### src/rtl/mult_pkg.sv
// Shared definitions for the parity-checked pipelined multiplier.
//   MULT_DATA_W : default operand width
//   hs_state_t  : request/acknowledge handshake FSM states
package mult_pkg;

    localparam int MULT_DATA_W = 16;

    typedef enum logic [1:0] {
        HS_IDLE     = 2'd0,
        HS_ACK      = 2'd1,
        HS_WAIT_LOW = 2'd2
    } hs_state_t;

endpackage : mult_pkg

### src/rtl/mult_parity_chk.sv
// Combinational operand parity check.
//   data   : operand bits
//   parity : parity supplied with the operand (correct when equal to ^data)
//   err    : 1 when the supplied parity disagrees with the operand
module mult_parity_chk
    import mult_pkg::*;
#(
    parameter int DATA_W = MULT_DATA_W
) (
    input  logic [DATA_W-1:0] data,
    input  logic              parity,
    output logic              err
);

    assign err = parity ^ (^data);

endmodule : mult_parity_chk

### src/rtl/mult_par_pipe.sv
// Pipelined, parity-checked multiplier with req/ack operand handshake.
//   clk, rst            : clock, asynchronous active-high reset
//   req                 : operand request, held by the source until ack
//   arg_a/arg_b         : operands, each with its own parity bit
//   ack                 : one-cycle acceptance pulse
//   result              : 2*DATA_W product (0 when an operand parity was wrong)
//   result_parity       : XOR of result bits
//   result_rdy          : one-cycle result-valid pulse, LAT = PIPE_STAGES+1
//   arg_parity_error    : error flag qualified by result_rdy
//   err_cnt             : saturating count of accepted errored requests
//   hs_state            : current handshake FSM state (debug visibility)
module mult_par_pipe
    import mult_pkg::*;
#(
    parameter int DATA_W      = MULT_DATA_W,
    parameter int PIPE_STAGES = 2,
    parameter bit SIGNED      = 1'b1,
    parameter int ERR_CNT_W   = 8
) (
    input  logic                  clk,
    input  logic                  rst,
    input  logic                  req,
    input  logic [DATA_W-1:0]     arg_a,
    input  logic                  arg_a_parity,
    input  logic [DATA_W-1:0]     arg_b,
    input  logic                  arg_b_parity,
    output logic                  ack,
    output logic [2*DATA_W-1:0]   result,
    output logic                  result_parity,
    output logic                  result_rdy,
    output logic                  arg_parity_error,
    output logic [ERR_CNT_W-1:0]  err_cnt,
    output hs_state_t             hs_state
);

    localparam int PW = 2 * DATA_W;

    // Handshake: an operand pair is taken on the rising edge where req=1 and
    // the FSM is idle; ack is high for the following cycle. The source must
    // let req be sampled low once before the FSM will take another request,
    // so a request held high is never accepted twice.
    hs_state_t state_q, state_d;
    logic      accept;

    always_ff @(posedge clk or posedge rst) begin
        if (rst) state_q <= HS_IDLE;
        else     state_q <= state_d;
    end

    always_comb begin
        state_d = state_q;
        accept  = 1'b0;
        case (state_q)
            HS_IDLE: begin
                if (req) begin
                    state_d = HS_ACK;
                    accept  = 1'b1;
                end
            end
            HS_ACK:      state_d = HS_WAIT_LOW;
            HS_WAIT_LOW: if (!req) state_d = HS_IDLE;
            default:     state_d = HS_IDLE;
        endcase
    end

    assign ack      = (state_q == HS_ACK);
    assign hs_state = state_q;

    // Parity is checked on the raw inputs so the error counter can update on
    // the accept edge itself.
    logic err_a, err_b, err_in;

    mult_parity_chk #(.DATA_W(DATA_W)) u_chk_a (
        .data   (arg_a),
        .parity (arg_a_parity),
        .err    (err_a)
    );

    mult_parity_chk #(.DATA_W(DATA_W)) u_chk_b (
        .data   (arg_b),
        .parity (arg_b_parity),
        .err    (err_b)
    );

    assign err_in = err_a | err_b;

    // Operand capture register
    logic              cap_v;
    logic              cap_err;
    logic [DATA_W-1:0] cap_a, cap_b;

    always_ff @(posedge clk or posedge rst) begin
        if (rst) begin
            cap_v   <= 1'b0;
            cap_err <= 1'b0;
            cap_a   <= '0;
            cap_b   <= '0;
        end else begin
            cap_v <= accept;
            if (accept) begin
                cap_err <= err_in;
                cap_a   <= arg_a;
                cap_b   <= arg_b;
            end
        end
    end

    // Error counter, saturating at all-ones
    logic [ERR_CNT_W-1:0] err_cnt_q;

    always_ff @(posedge clk or posedge rst) begin
        if (rst) begin
            err_cnt_q <= '0;
        end else if (accept && err_in && (err_cnt_q != {ERR_CNT_W{1'b1}})) begin
            err_cnt_q <= err_cnt_q + ERR_CNT_W'(1);
        end
    end

    assign err_cnt = err_cnt_q;

    // Both operands are extended to full product width so a single PW-bit
    // multiply yields the exact signed or unsigned product.
    logic [PW-1:0] ext_a, ext_b, product;

    always_comb begin
        if (SIGNED) begin
            ext_a = {{DATA_W{cap_a[DATA_W-1]}}, cap_a};
            ext_b = {{DATA_W{cap_b[DATA_W-1]}}, cap_b};
        end else begin
            ext_a = {{DATA_W{1'b0}}, cap_a};
            ext_b = {{DATA_W{1'b0}}, cap_b};
        end
        product = cap_err ? '0 : (ext_a * ext_b);
    end

    // Multiply pipeline: each stage carries valid, product and error flag.
    // Data registers load only with a valid beat; valids clear on reset so
    // in-flight operations are discarded.
    for (genvar i = 0; i < PIPE_STAGES; i++) begin : g_stage
        logic          v_d, e_d, v_q, e_q;
        logic [PW-1:0] p_d, p_q;

        if (i == 0) begin : g_first
            assign v_d = cap_v;
            assign e_d = cap_err;
            assign p_d = product;
        end else begin : g_next
            assign v_d = g_stage[i-1].v_q;
            assign e_d = g_stage[i-1].e_q;
            assign p_d = g_stage[i-1].p_q;
        end

        always_ff @(posedge clk or posedge rst) begin
            if (rst) begin
                v_q <= 1'b0;
                e_q <= 1'b0;
                p_q <= '0;
            end else begin
                v_q <= v_d;
                if (v_d) begin
                    e_q <= e_d;
                    p_q <= p_d;
                end
            end
        end
    end

    logic          last_v, last_e;
    logic [PW-1:0] last_p;

    assign last_v = g_stage[PIPE_STAGES-1].v_q;
    assign last_e = g_stage[PIPE_STAGES-1].e_q;
    assign last_p = g_stage[PIPE_STAGES-1].p_q;

    // Output register: result fields hold between result_rdy pulses.
    always_ff @(posedge clk or posedge rst) begin
        if (rst) begin
            result_rdy       <= 1'b0;
            result           <= '0;
            result_parity    <= 1'b0;
            arg_parity_error <= 1'b0;
        end else begin
            result_rdy <= last_v;
            if (last_v) begin
                result           <= last_p;
                result_parity    <= ^last_p;
                arg_parity_error <= last_e;
            end
        end
    end

endmodule : mult_par_pipe

### config.mk
export PLATFORM = ihp-sg13g2
export DESIGN_NAME = mult_par_pipe
export DESIGN_NICKNAME = d
export VERILOG_FILES = /design/src/rtl/mult_pkg.sv /design/src/rtl/mult_parity_chk.sv /design/src/rtl/mult_par_pipe.sv
export SDC_FILE = /design/constraint.sdc
export NUM_CORES = 1
export LEC_CHECK = 0
export ABC_AREA = 1
export BUFFER_PORTS_ARGS = -buffer_cell sg13g2_buf_2
export CORE_MARGIN = 30
export CORE_UTILIZATION = 60
export CTS_BUF_LIST = sg13g2_buf_2 sg13g2_buf_4 sg13g2_buf_8
export DETAILED_ROUTE_END_ITERATION = 8
export PLACE_DENSITY = 0.79
export SYNTH_ARGS = -nofsm -noshare
export SYNTH_HDL_FRONTEND = slang
export SYNTH_SLANG_ARGS = --single-unit
### constraint.sdc
create_clock -name clk -period 5.53 [get_ports clk]
set_clock_uncertainty 0.1 [all_clocks]
set_input_delay 0.2765 -clock clk [delete_from_list [all_inputs] [get_ports clk]]
set_output_delay 0.2765 -clock clk [all_outputs]
set_load 0.005 [all_outputs]
# Yosys cells after proc, flatten, opt, wreduce, memory -nomap -nowiden
# Cells that the tools add are included.
# op_classes
n_addsub	1
div	0
magnitude_cmp	0
mux	6
n_eq_ne	5
n_mul	1
bitwise_logic	3
shifts	0
n_reduce_logical	7
# ops
operator	count
$mul 16x16->32	1
$mux 32	1
$reduce_xor 16->1	2
$reduce_xor 32->1	1
$add 8x1->8 const B	1
$ne 8x8->1 const B	1
$pmux 2 s3	1
$mux 2	2
$ne 2x2->1 const B	2
$eq 2x1->1 const B	1
$eq 2x2->1 const B	1
$logic_and 1x1->1	2
$logic_not 2->1	1
$mux 1	2
$reduce_and 2->1	1
$xor 1x1->1	2
$or 1x1->1	1
# word_totals
mem_bits_ro	0
regBits	147
out_inout_bits	46
inputBits	37
n_memories	0
latch_bits	0
ram_bits	0
wordCells	39

# Longest topological paths before layout
# Gate-level depths: netlist of the first run.
# depth
depth_word	5
ltp_mapped	49
ltp_nobuf	47

# By module
# A second synthesis of the first run with hierarchy kept.
# hier_totals
cells_unflattened	2609
area_unflattened_um2	31931.1
# modules_own_cells
module	area_per_inst_um2	instances	cells_per_inst
mult_par_pipe	31296.1	1	2545
mult_parity_chk	317.5	2	32

# Worst setup path after synthesis of the first run
# OpenSTA, ideal clock, no wires.
# synth_path
path_type	reg2reg
start	register cap_a[1]
end	register g_stage[0].p_q[30]
setup_ps	119
setup_slack_ps	2128
path_buffers	3
synth_period_minus_slack_ps	3402
stages_incl_launch_ff	35
t_arrival_ps	3183
t_required_ps	5311
path_cell_list	dfrbpq_1 buf_16 buf_8 nand2_2 xnor2_1 xnor2_1 xnor2_1 xnor2_1 xnor2_1 xnor2_1 xor2_1 xor2_1 xor2_1 xor2_1 xor2_1 xnor2_1 xnor2_1 nand3_1 buf_4 nand2_2 nand3_1 nand2_2 nand2_2 nand2_2 nand2_2 nand2_2 nand3_1 nand2_2 nand2_2 nand2_2 nand4_1 nand2_1 nand2b_2 nand3_1 nand2_2
# synth_via
elab_chain_len	2
# synth_lines
element	line_no	text
start, declared	mult_par_pipe.sv:90	logic [DATA_W-1:0] cap_a, cap_b;
start signal, assigned	mult_par_pipe.sv:102	cap_a <= arg_a;
$mul 16x16->32	mult_par_pipe.sv:133	product = cap_err ? '0 : (ext_a * ext_b);
$mux 32	mult_par_pipe.sv:133	
end signal, assigned	mult_par_pipe.sv:162	p_q <= p_d;
end, declared	mult_par_pipe.sv:141	logic [PW-1:0] p_d, p_q;
# Every way passes these cells.
# A chain may end at the register's enable or synchronous reset.

# Worst setup path after layout of the first run
# Same ends and word-level chain as after synthesis.

==> results.json, run 1 <==
{
  "status": "finished with violations",
  "violations": "fanout limit",
  "portBuffers": 82,
  "routabilityCongestion": 0.519,
  "dieHeight_um": 290,
  "dp_slack_ps": 1280,
  "clk_pin_slew_worst_paths_ps": 40,
  "grt_setup_unrepaired": "no",
  "root_buffer": "buf_8",
  "critPathCaptureType": "flip-flop",
  "start_kind": "flip-flop",
  "final_cell_mix": "nand2_1 (485), xnor2_1 (320), inv_1 (294)",
  "multiInputGateArea_mm2": 0.0215,
  "critPathRequiredTime_ps": 5610,
  "overflow": 0,
  "worst-path-max-fanout": 8,
  "cts_setup_buffers": 0,
  "dp_hpwl_mm": 48.6,
  "min_path_type": "in2reg",
  "hold_violations": 0,
  "n_tap_cell": 0,
  "regArea_mm2": 0.00720,
  "min_path_cells": 3,
  "netlist.area_leader.share_pct": 22.6,
  "fanout_violations": 1,
  "synth.distinct_cells": 32,
  "routedWlPerCell_um": 20.8,
  "h-tree-depth": 5,
  "grt_max_degree": 17,
  "ys_warn_count": 1,
  "cp_slowest_cell": "buf_1",
  "synth_compound_area_share_pct": 12.3,
  "whs_ps": 39.1,
  "max_stage_delay_ps": 260,
  "dieArea_mm2": 0.0844,
  "pin_count": 83,
  "final_common_cell": "nand2_1",
  "cp.arrival_ps": 4430,
  "vias": 16205,
  "setup_viol": 0,
  "diodes": 0,
  "cts_made_buffers": 49,
  "synth.area.top_cells": "dfrbpq_1 (23%), xnor2_1 (15%), nand2_1 (11%), xor2_1 (11%), nor2_1 (4.9%)",
  "max_slew_margin_pct": 73.6,
  "wl_mm": 58.5,
  "design_area_mm2": 0.0333,
  "cts_hold_repair.buffers": 1,
  "yosysTopAreaCell": "dfrbpq_1",
  "synth_comb_area_leader": "simple AND/OR/NAND/NOR gates",
  "drt_drc_violations_left": 0,
  "synth_mux_area_share_pct": 1.31,
  "gr-usage-all-layers_pct": 9.05,
  "cts.sinks": 147,
  "finalMaxSlewViolations": 0,
  "fin_ws_ps": 1180,
  "finalCritPeriodShare_pct": 78.7,
  "syn_avg_cell_area_um2": 12.1,
  "fill_cells": 2818,
  "synthCells": 2642,
  "cts_tree": "built",
  "synth_nets": 2679,
  "crit_path_frequent_cell": "nand2_2",
  "yosys.area_share.xor_xnor_pct": 25.1,
  "wl_metal4_mm": 3.12,
  "drive_gt1_share_pct": 8.76,
  "placed_area_mm2": 0.0320,
  "setup_tns_ps": 0,
  "rows": 60,
  "fin_crit_ps": 4350,
  "grt_pass1_vias": 15789,
  "fmax_ghz": 0.230,
  "yosysSeqAreaShare_pct": 22.6,
  "synthesis.area_mm2": 0.0319,
  "dr_wl_metal3_mm": 24.6,
  "first_iter_violations": 860,
  "firstDrtPassIters": 4,
  "synth-seq-cells": 147,
  "final_nets": 2834,
  "area_growth_pct": 4.35,
  "insertion_delay_ps": 310,
  "grt_pass1_wl_mm": 95.6,
  "rr_worst_depth": 39,
  "start_util_pct": 61.1,
  "ctsResizeCount": 0,
  "dieWidth_um": 290,
  "vias_per_cell": 5.77,
  "antenna_found_initial": 0,
  "maxCapViolCount": 0,
  "cts.path.max_buffers": 3,
  "tightest_slew_ps": 661,
  "wl_metal2_mm": 30.6,
  "core_area_mm2": 0.0521,
  "postRouteAntennaNets": 0,
  "synth-simple-area-share_pct": 28.9,
  "critPathKind": "reg2reg"
}
-- Yosys cell counts, drive strengths merged --
library cell / number
a21o: 68
nand2b: 70
and2: 70
buf: 110
a22oi: 13
xnor2: 320
or2: 8
mux2: 23
a221oi: 1
nor2: 227
nand3: 117
nand4: 1
nand2: 562
o21ai: 140
nor3: 17
dfrbpq: 147
nand3b: 8
xor2: 231
inv: 287
nor2b: 47
a21oi: 175
-- worst max-delay path: cells and delay by family, from the launching register on --
kind / cells / cell delay [ps]
xor+xnor: 3 / 440
buf+inv: 3 / 520
flops: 1 / 230
simple gates: 33 / 2930
-- metal layers --
metal,vias to the layer above,global-route usage (%),share of wire [%]
Metal5,-,0,0.15
Metal1,8646,-,-
Metal2,7074,22.9,52
Metal4,9,0.116,5.3
Metal3,476,14.1,42
-- kinds of logic after synthesis --
kind of cell | after synthesis
AOI/OAI and AO/OA | 397
and+or+nand+nor | 1127
buffers and inverters | 397
xor gates and xnor gates | 551
DFF | 147
muxes | 23
-- cell type report --
cell class | instances | area share (%)
sequential | 147 | 21.7
multi-input combinational | 2098 | 64.8
inverter | 287 | 4.73
clock buffer | 49 | 3.48
timing repair buffer | 214 | 5.15
clock inverter | 13 | 0.213
-- final timing paths --
kind                       slack [ps]              start            endpoint
max                              1180           cap_a[1]  g_stage[0].p_q[30]
min                                40          arg_a[15]           cap_a[15]
max reg2reg                      1180           cap_a[1]  g_stage[0].p_q[30]
min reg2reg                       170  g_stage[0].p_q[1]   g_stage[1].p_q[1]
max in group asynchronous        3910                rst            cap_b[6]
min in group asynchronous         240                rst          result[27]
-- state kept, by name, summed over array words and instances (netlist names) --
register	cells
g_stage.p_q	64
result_parity	1
hs_state	2
cap_v	1
g_stage.v_q	2
g_stage.e_q	2
cap_a	16
arg_parity_error	1
result_rdy	1
err_cnt	8
cap_b	16
result	32
cap_err	1
-- through the flow --
stage	instances	utilization, %
after floorplan	2642	-
after global placement	2745	61.4
after detailed placement	2745	61.4
after CTS	2808	63.8
after global routing	2808	63.8
final	2808	63.8
Power of run 1 is not shown: default switching activity piles up to over one toggle a cycle in this logic, so the estimate is an artifact.
==> run 2: changes to the inputs <==
Clock period 5.53 ns to 4.3 ns, I/O delays scaled along.
==> run 2 against run 1 <==
Effect of this change:
- the run still ends with fanout limit unresolved
- critical path depth is the same
- wire length grew 3.5%
- setup slack lost 860 ps
- sequential cell count is the same
- via count grew 2.0%
- sequential share of layout area shrank 0.44 points
- core utilization grew 1.3 points
- first-iteration DRC count grew 2.1%
- register-to-register slack lost 860 ps
- global-route usage grew 0.24 points
- critical endpoint unchanged
- largest cell class unchanged
==> results.json, run 2 (synthesis results as in run 1) <==
{
  "status": "finished with violations",
  "violations": "fanout limit",
  "critPathTopFamily": "simple AND/OR/NAND/NOR gates",
  "dp_hpwl_mm": 49.0,
  "cp.arrival_ps": 4070,
  "dieArea_mm2": 0.0844,
  "dp_slack_ps": 219,
  "cts_made_buffers": 49,
  "postRouteAntennaNets": 0,
  "hold_violations": 0,
  "n_tap_cell": 0,
  "finalCritPeriodShare_pct": 92.5,
  "worst-path-max-fanout": 8,
  "endpoint": "g_stage[0].p_q[30]",
  "path_depth": 39,
  "grt_setup_unrepaired": "yes",
  "fanout_violations": 1,
  "pin_count": 83,
  "fmax_ghz": 0.251,
  "insertion_delay_ps": 310,
  "fin_crit_ps": 3980,
  "tightest_slew_ps": 300,
  "worst-path-buf-inv": 2,
  "vias_per_cell": 5.78,
  "gr-usage-all-layers_pct": 9.29,
  "grt_pass1_vias": 16176,
  "setup_viol": 0,
  "critPathCaptureType": "flip-flop",
  "largest_reg_flops": 64,
  "cts.path.max_buffers": 3,
  "dieWidth_um": 290,
  "antenna_found_initial": 0,
  "diodes": 0,
  "maxCapViolCount": 0,
  "reg.largest.list": "g_stage.p_q: 64 flops, result: 32 flops",
  "portBuffers": 82,
  "r2r_start": "cap_a[6]",
  "first_iter_violations": 878,
  "fill_cells": 2733,
  "max_slew_margin_pct": 88.0,
  "final_cell_mix": "nand2_1 (485), xnor2_1 (320), inv_1 (294)",
  "critPathKind": "reg2reg",
  "setup_tns_ps": 0,
  "min_path_type": "in2reg",
  "grt_max_degree": 17,
  "vias": 16525,
  "fin_ws_ps": 321,
  "cts_tree": "built",
  "routabilityCongestion": 0.518,
  "final_nets": 2884,
  "r2r_end": "g_stage[0].p_q[30]",
  "critPathRequiredTime_ps": 4400,
  "finalMaxSlewViolations": 0,
  "area_growth_pct": 6.50,
  "grt_pass1_wl_mm": 97.8,
  "final_util_pct": 65.1,
  "routedWlPerCell_um": 21.2,
  "overflow": 0,
  "cts.sinks": 147,
  "critPathLaunch": "cap_a[6]",
  "dieHeight_um": 290,
  "regArea_mm2": 0.00720,
  "r2r_setup_slack_ps": 320,
  "core_area_mm2": 0.0521,
  "regMostFlops": "g_stage.p_q",
  "clk_pin_slew_worst_paths_ps": 30,
  "crit_path_frequent_cell": "nand2_2",
  "drive_gt1_share_pct": 9.41,
  "start_util_pct": 61.1,
  "h-tree-depth": 5,
  "wl_mm": 60.5,
  "rows": 60,
  "start_kind": "flip-flop",
  "max_stage_delay_ps": 250,
  "firstDrtPassIters": 5,
  "cp_slowest_cell": "dfrbpq_1",
  "final_common_cell": "nand2_1",
  "root_buffer": "buf_8",
  "drt_drc_violations_left": 0,
  "rr_worst_depth": 39,
  "multiInputGateArea_mm2": 0.0215
}
[run 2: cell types whose count changed in the layout (fill, tap and decap cells not counted), sizes merged]
cell,delta
dlygate4sd3,+28
buf,+22
[run 2: how the worst min path moves through the flow]
stage | from | endpoint | slack (ps) | cells past startpoint
after global placement | g_stage[0].p_q[2] | g_stage[1].p_q[2] | 180 | 2
after detailed placement | g_stage[0].p_q[10] | g_stage[1].p_q[10] | 180 | 2
after CTS | arg_b[1] | cap_b[1] | 0.4 | 2
final | arg_a[3] | cap_a[3] | 30 | 2
after floorplan | cap_v | g_stage[0].v_q | 90 | 0
after global routing | arg_b[8] | cap_b[8] | 0.4 | 2
[run 2: through the flow]
stage | hold WS, ps | area (um^2) | cells
5_1_grt | 0.352 | 33900 | 2858
6_report | 27.2 | 33900 | 2858
2_1_floorplan | 91.1 | 31900 | 2642
3_3_place_gp | 177 | 32000 | 2747
4_1_cts | 0.411 | 33700 | 2835
3_5_place_dp | 176 | 32000 | 2747
[run 2: metal layers]
metal	vias up	wire (um)	track usage, %
Metal1	8733	-	-
Metal2	7303	31400	22.8
Metal3	477	26100	14.9
Metal4	12	2940	0.247
Metal5	-	66	0
[run 2: final cells by class]
class                           instances  area share (%)
Sequential cell                       147            21.2
Inverter                              287            4.64
Timing Repair Buffer                  264            7.06
Clock inverter                         13           0.209
Clock buffer                           49            3.41
Multi-Input combinational cell       2098            63.5
[run 2: timing repair]
action | CTS | global route
gates resized for setup | 0 | 15
endpoints found under the hold margin | 27 | 3
setup buffers | 0 | 20
hold buffers | 26 | 3
endpoints found under the setup margin | 0 | 6
[run 2: worst register-to-register path: cells and delay by family (launching register included)]
family	cells	stage delay [ps]
AND/OR/NAND/NOR	28	1830
buffers and inverters	2	330
flip-flops	1	250
XOR/XNOR	9	1410
Power of run 2 is left out for the same reason.
==> run 3: changes to the inputs <==
Clock period 4.3 ns to 3.8 ns, I/O delays scaled along.
==> run 3 against run 2 <==
Effect of this change:
- the run ends with fanout limit, setup timing unresolved
- non-clock buffer count rose by 128
- sequential cell count did not move
- first-iteration DRC count rose by 14%
- count of clock-buffer cells in the layout did not move
- die area did not move
- register-to-register slack got worse by 610 ps
- cell area rose by 3.5%
- wire length rose by 4.3%
- global-route usage rose by 0.21 points
- core utilization rose by 2.3 points
- via count rose by 4.5%
==> results.json, run 3 (synthesis results as in run 1) <==
{
  "max_stage_delay_ps": 220,
  "grt_setup_unrepaired": "yes",
  "metal3_usage_pct": 15.0,
  "hold_violations": 0,
  "critPathRequiredTime_ps": 3880,
  "start_kind": "flip-flop",
  "finalMaxSlewViolations": 0,
  "cp_slowest_cell": "dfrbpq_2",
  "first_iter_violations": 1000,
  "busiest_layer": "Metal2",
  "r2r_setup_slack_ps": -290,
  "drt_drc_violations_left": 0,
  "design_area_mm2": 0.0351,
  "critPathKind": "reg2reg",
  "firstDrtPassIters": 5,
  "finalCritPeriodShare_pct": 108,
  "status": "finished with violations",
  "placed_area_mm2": 0.0326,
  "worst-path-buf-inv": 21,
  "diodes": 0,
  "setup_tns_ps": -826,
  "cts.sinks": 147,
  "overflow": 0,
  "fmax_ghz": 0.244,
  "start_util_pct": 61.1,
  "critPathTopFamily": "buffers and inverters",
  "maxCapViolCount": 0,
  "final_cell_mix": "nand2_1 (474), xnor2_1 (320), inv_1 (292)",
  "crit_path_frequent_cell": "buf_1",
  "largest_reg_flops": 64,
  "cts_made_buffers": 49,
  "grt_pass1_vias": 16604,
  "fanout_violations": 1,
  "grt_pass1_wl_mm": 100,
  "n_tap_cell": 0,
  "final_common_cell": "nand2_1",
  "drive_gt1_share_pct": 10.8,
  "cts_tree": "built",
  "grt_max_degree": 17,
  "violations": "fanout limit, setup timing",
  "worst-path-max-fanout": 4,
  "final_nets": 3012,
  "routabilityCongestion": 0.518,
  "root_buffer": "buf_8",
  "vias": 17261,
  "clk_pin_slew_worst_paths_ps": 30,
  "vias_per_cell": 5.78,
  "dieWidth_um": 290,
  "critPathCaptureType": "flip-flop",
  "pin_count": 83,
  "gr-usage-all-layers_pct": 9.50,
  "max_slew_margin_pct": 76.9,
  "tightest_slew_ps": 578,
  "fin_crit_ps": 4090,
  "rows": 60,
  "dieArea_mm2": 0.0844,
  "fin_ws_ps": -291,
  "grtUsagemetal2_pct": 23.6,
  "postRouteAntennaNets": 0,
  "portBuffers": 82,
  "grtUsagemetal4_pct": 0.257,
  "reg.largest.list": "g_stage.p_q: 64 flops, result: 32 flops",
  "core_area_mm2": 0.0521,
  "routedWlPerCell_um": 21.1,
  "h-tree-depth": 5,
  "cp.arrival_ps": 4170,
  "dp_hpwl_mm": 49.5,
  "cts.path.max_buffers": 3,
  "wl_mm": 63.1,
  "regMostFlops": "g_stage.p_q",
  "antenna_found_initial": 0,
  "setup_viol": 7,
  "min_path_type": "reg2reg",
  "insertion_delay_ps": 310,
  "area_growth_pct": 10.3,
  "dieHeight_um": 290
}
-- run 3: cell types whose count changed in the layout (fill, tap and decap cells not counted), moves of 3 or more --
cell           delta
a21oi_1           -3
a21oi_2           +3
buf_1           +101
buf_2            +13
buf_4             +4
buf_8             +6
dfrbpq_1         -14
dfrbpq_2         +14
dlygate4sd3_1     +4
nand2_1          -11
nand2_2          +11
-- run 3: area by class of cell --
cell class | instances | area [um^2]
clock inverters | 13 | 70.8
fillers | 2678 | 17000
multi-input cells | 2098 | 21600
repair buffers | 392 | 3510
inverters | 287 | 1580
flip-flops and latches | 147 | 7230
clock buffers | 49 | 1160
-- run 3: routing by layer --
| metal | vias up | routed length, um |
|---|---|---|
| Metal4 | 4 | 4000 |
| Metal3 | 586 | 26600 |
| Metal5 | - | 22 |
| Metal1 | 9008 | - |
| Metal2 | 7663 | 32400 |
-- run 3: worst reg2reg max path, delay by kind of cell, from the launching register on --
family	cells	stage delay, ps
compound gates	2	140
buf+inv	21	1510
simple gates	13	1150
xor+xnor	5	820
flops	1	220
-- run 3: timing repair --
action	CTS	global route
hold buffers	32	1
setup buffers	18	69
setup endpoints to repair	6	15
resized for setup	5	52
pin swaps	9	66
hold endpoints to repair	33	1
gates cloned	0	0
-- run 3: per-stage QoR --
step / hold slack [ps] / std cells / util (%) / worst slack (ps)
floorplan: 91.1 / 2642 / - / 398
global placement: 178 / 2811 / 62.5 / 25.6
detailed placement: 178 / 2811 / 62.5 / -54.6
CTS: 4.96 / 2923 / 66.2 / 4.09
global route: 195 / 2986 / 67.4 / -612
finish: 183 / 2986 / 67.4 / -291
-- run 3: path summary, 6_finish.rpt --
check / from / endpoint / cells after the start
max in group asynchronous: rst / g_stage[0].p_q[18] / 6
worst min register to register: g_stage[0].p_q[20] / g_stage[1].p_q[20] / 2
worst min-delay path: g_stage[0].p_q[20] / g_stage[1].p_q[20] / 2
worst max register to register: cap_b[5] / g_stage[0].p_q[11] / 41
worst max-delay path: cap_b[5] / g_stage[0].p_q[11] / 41
min in group asynchronous: rst / g_stage[1].e_q / 2
Power of run 3 is left out for the same reason.
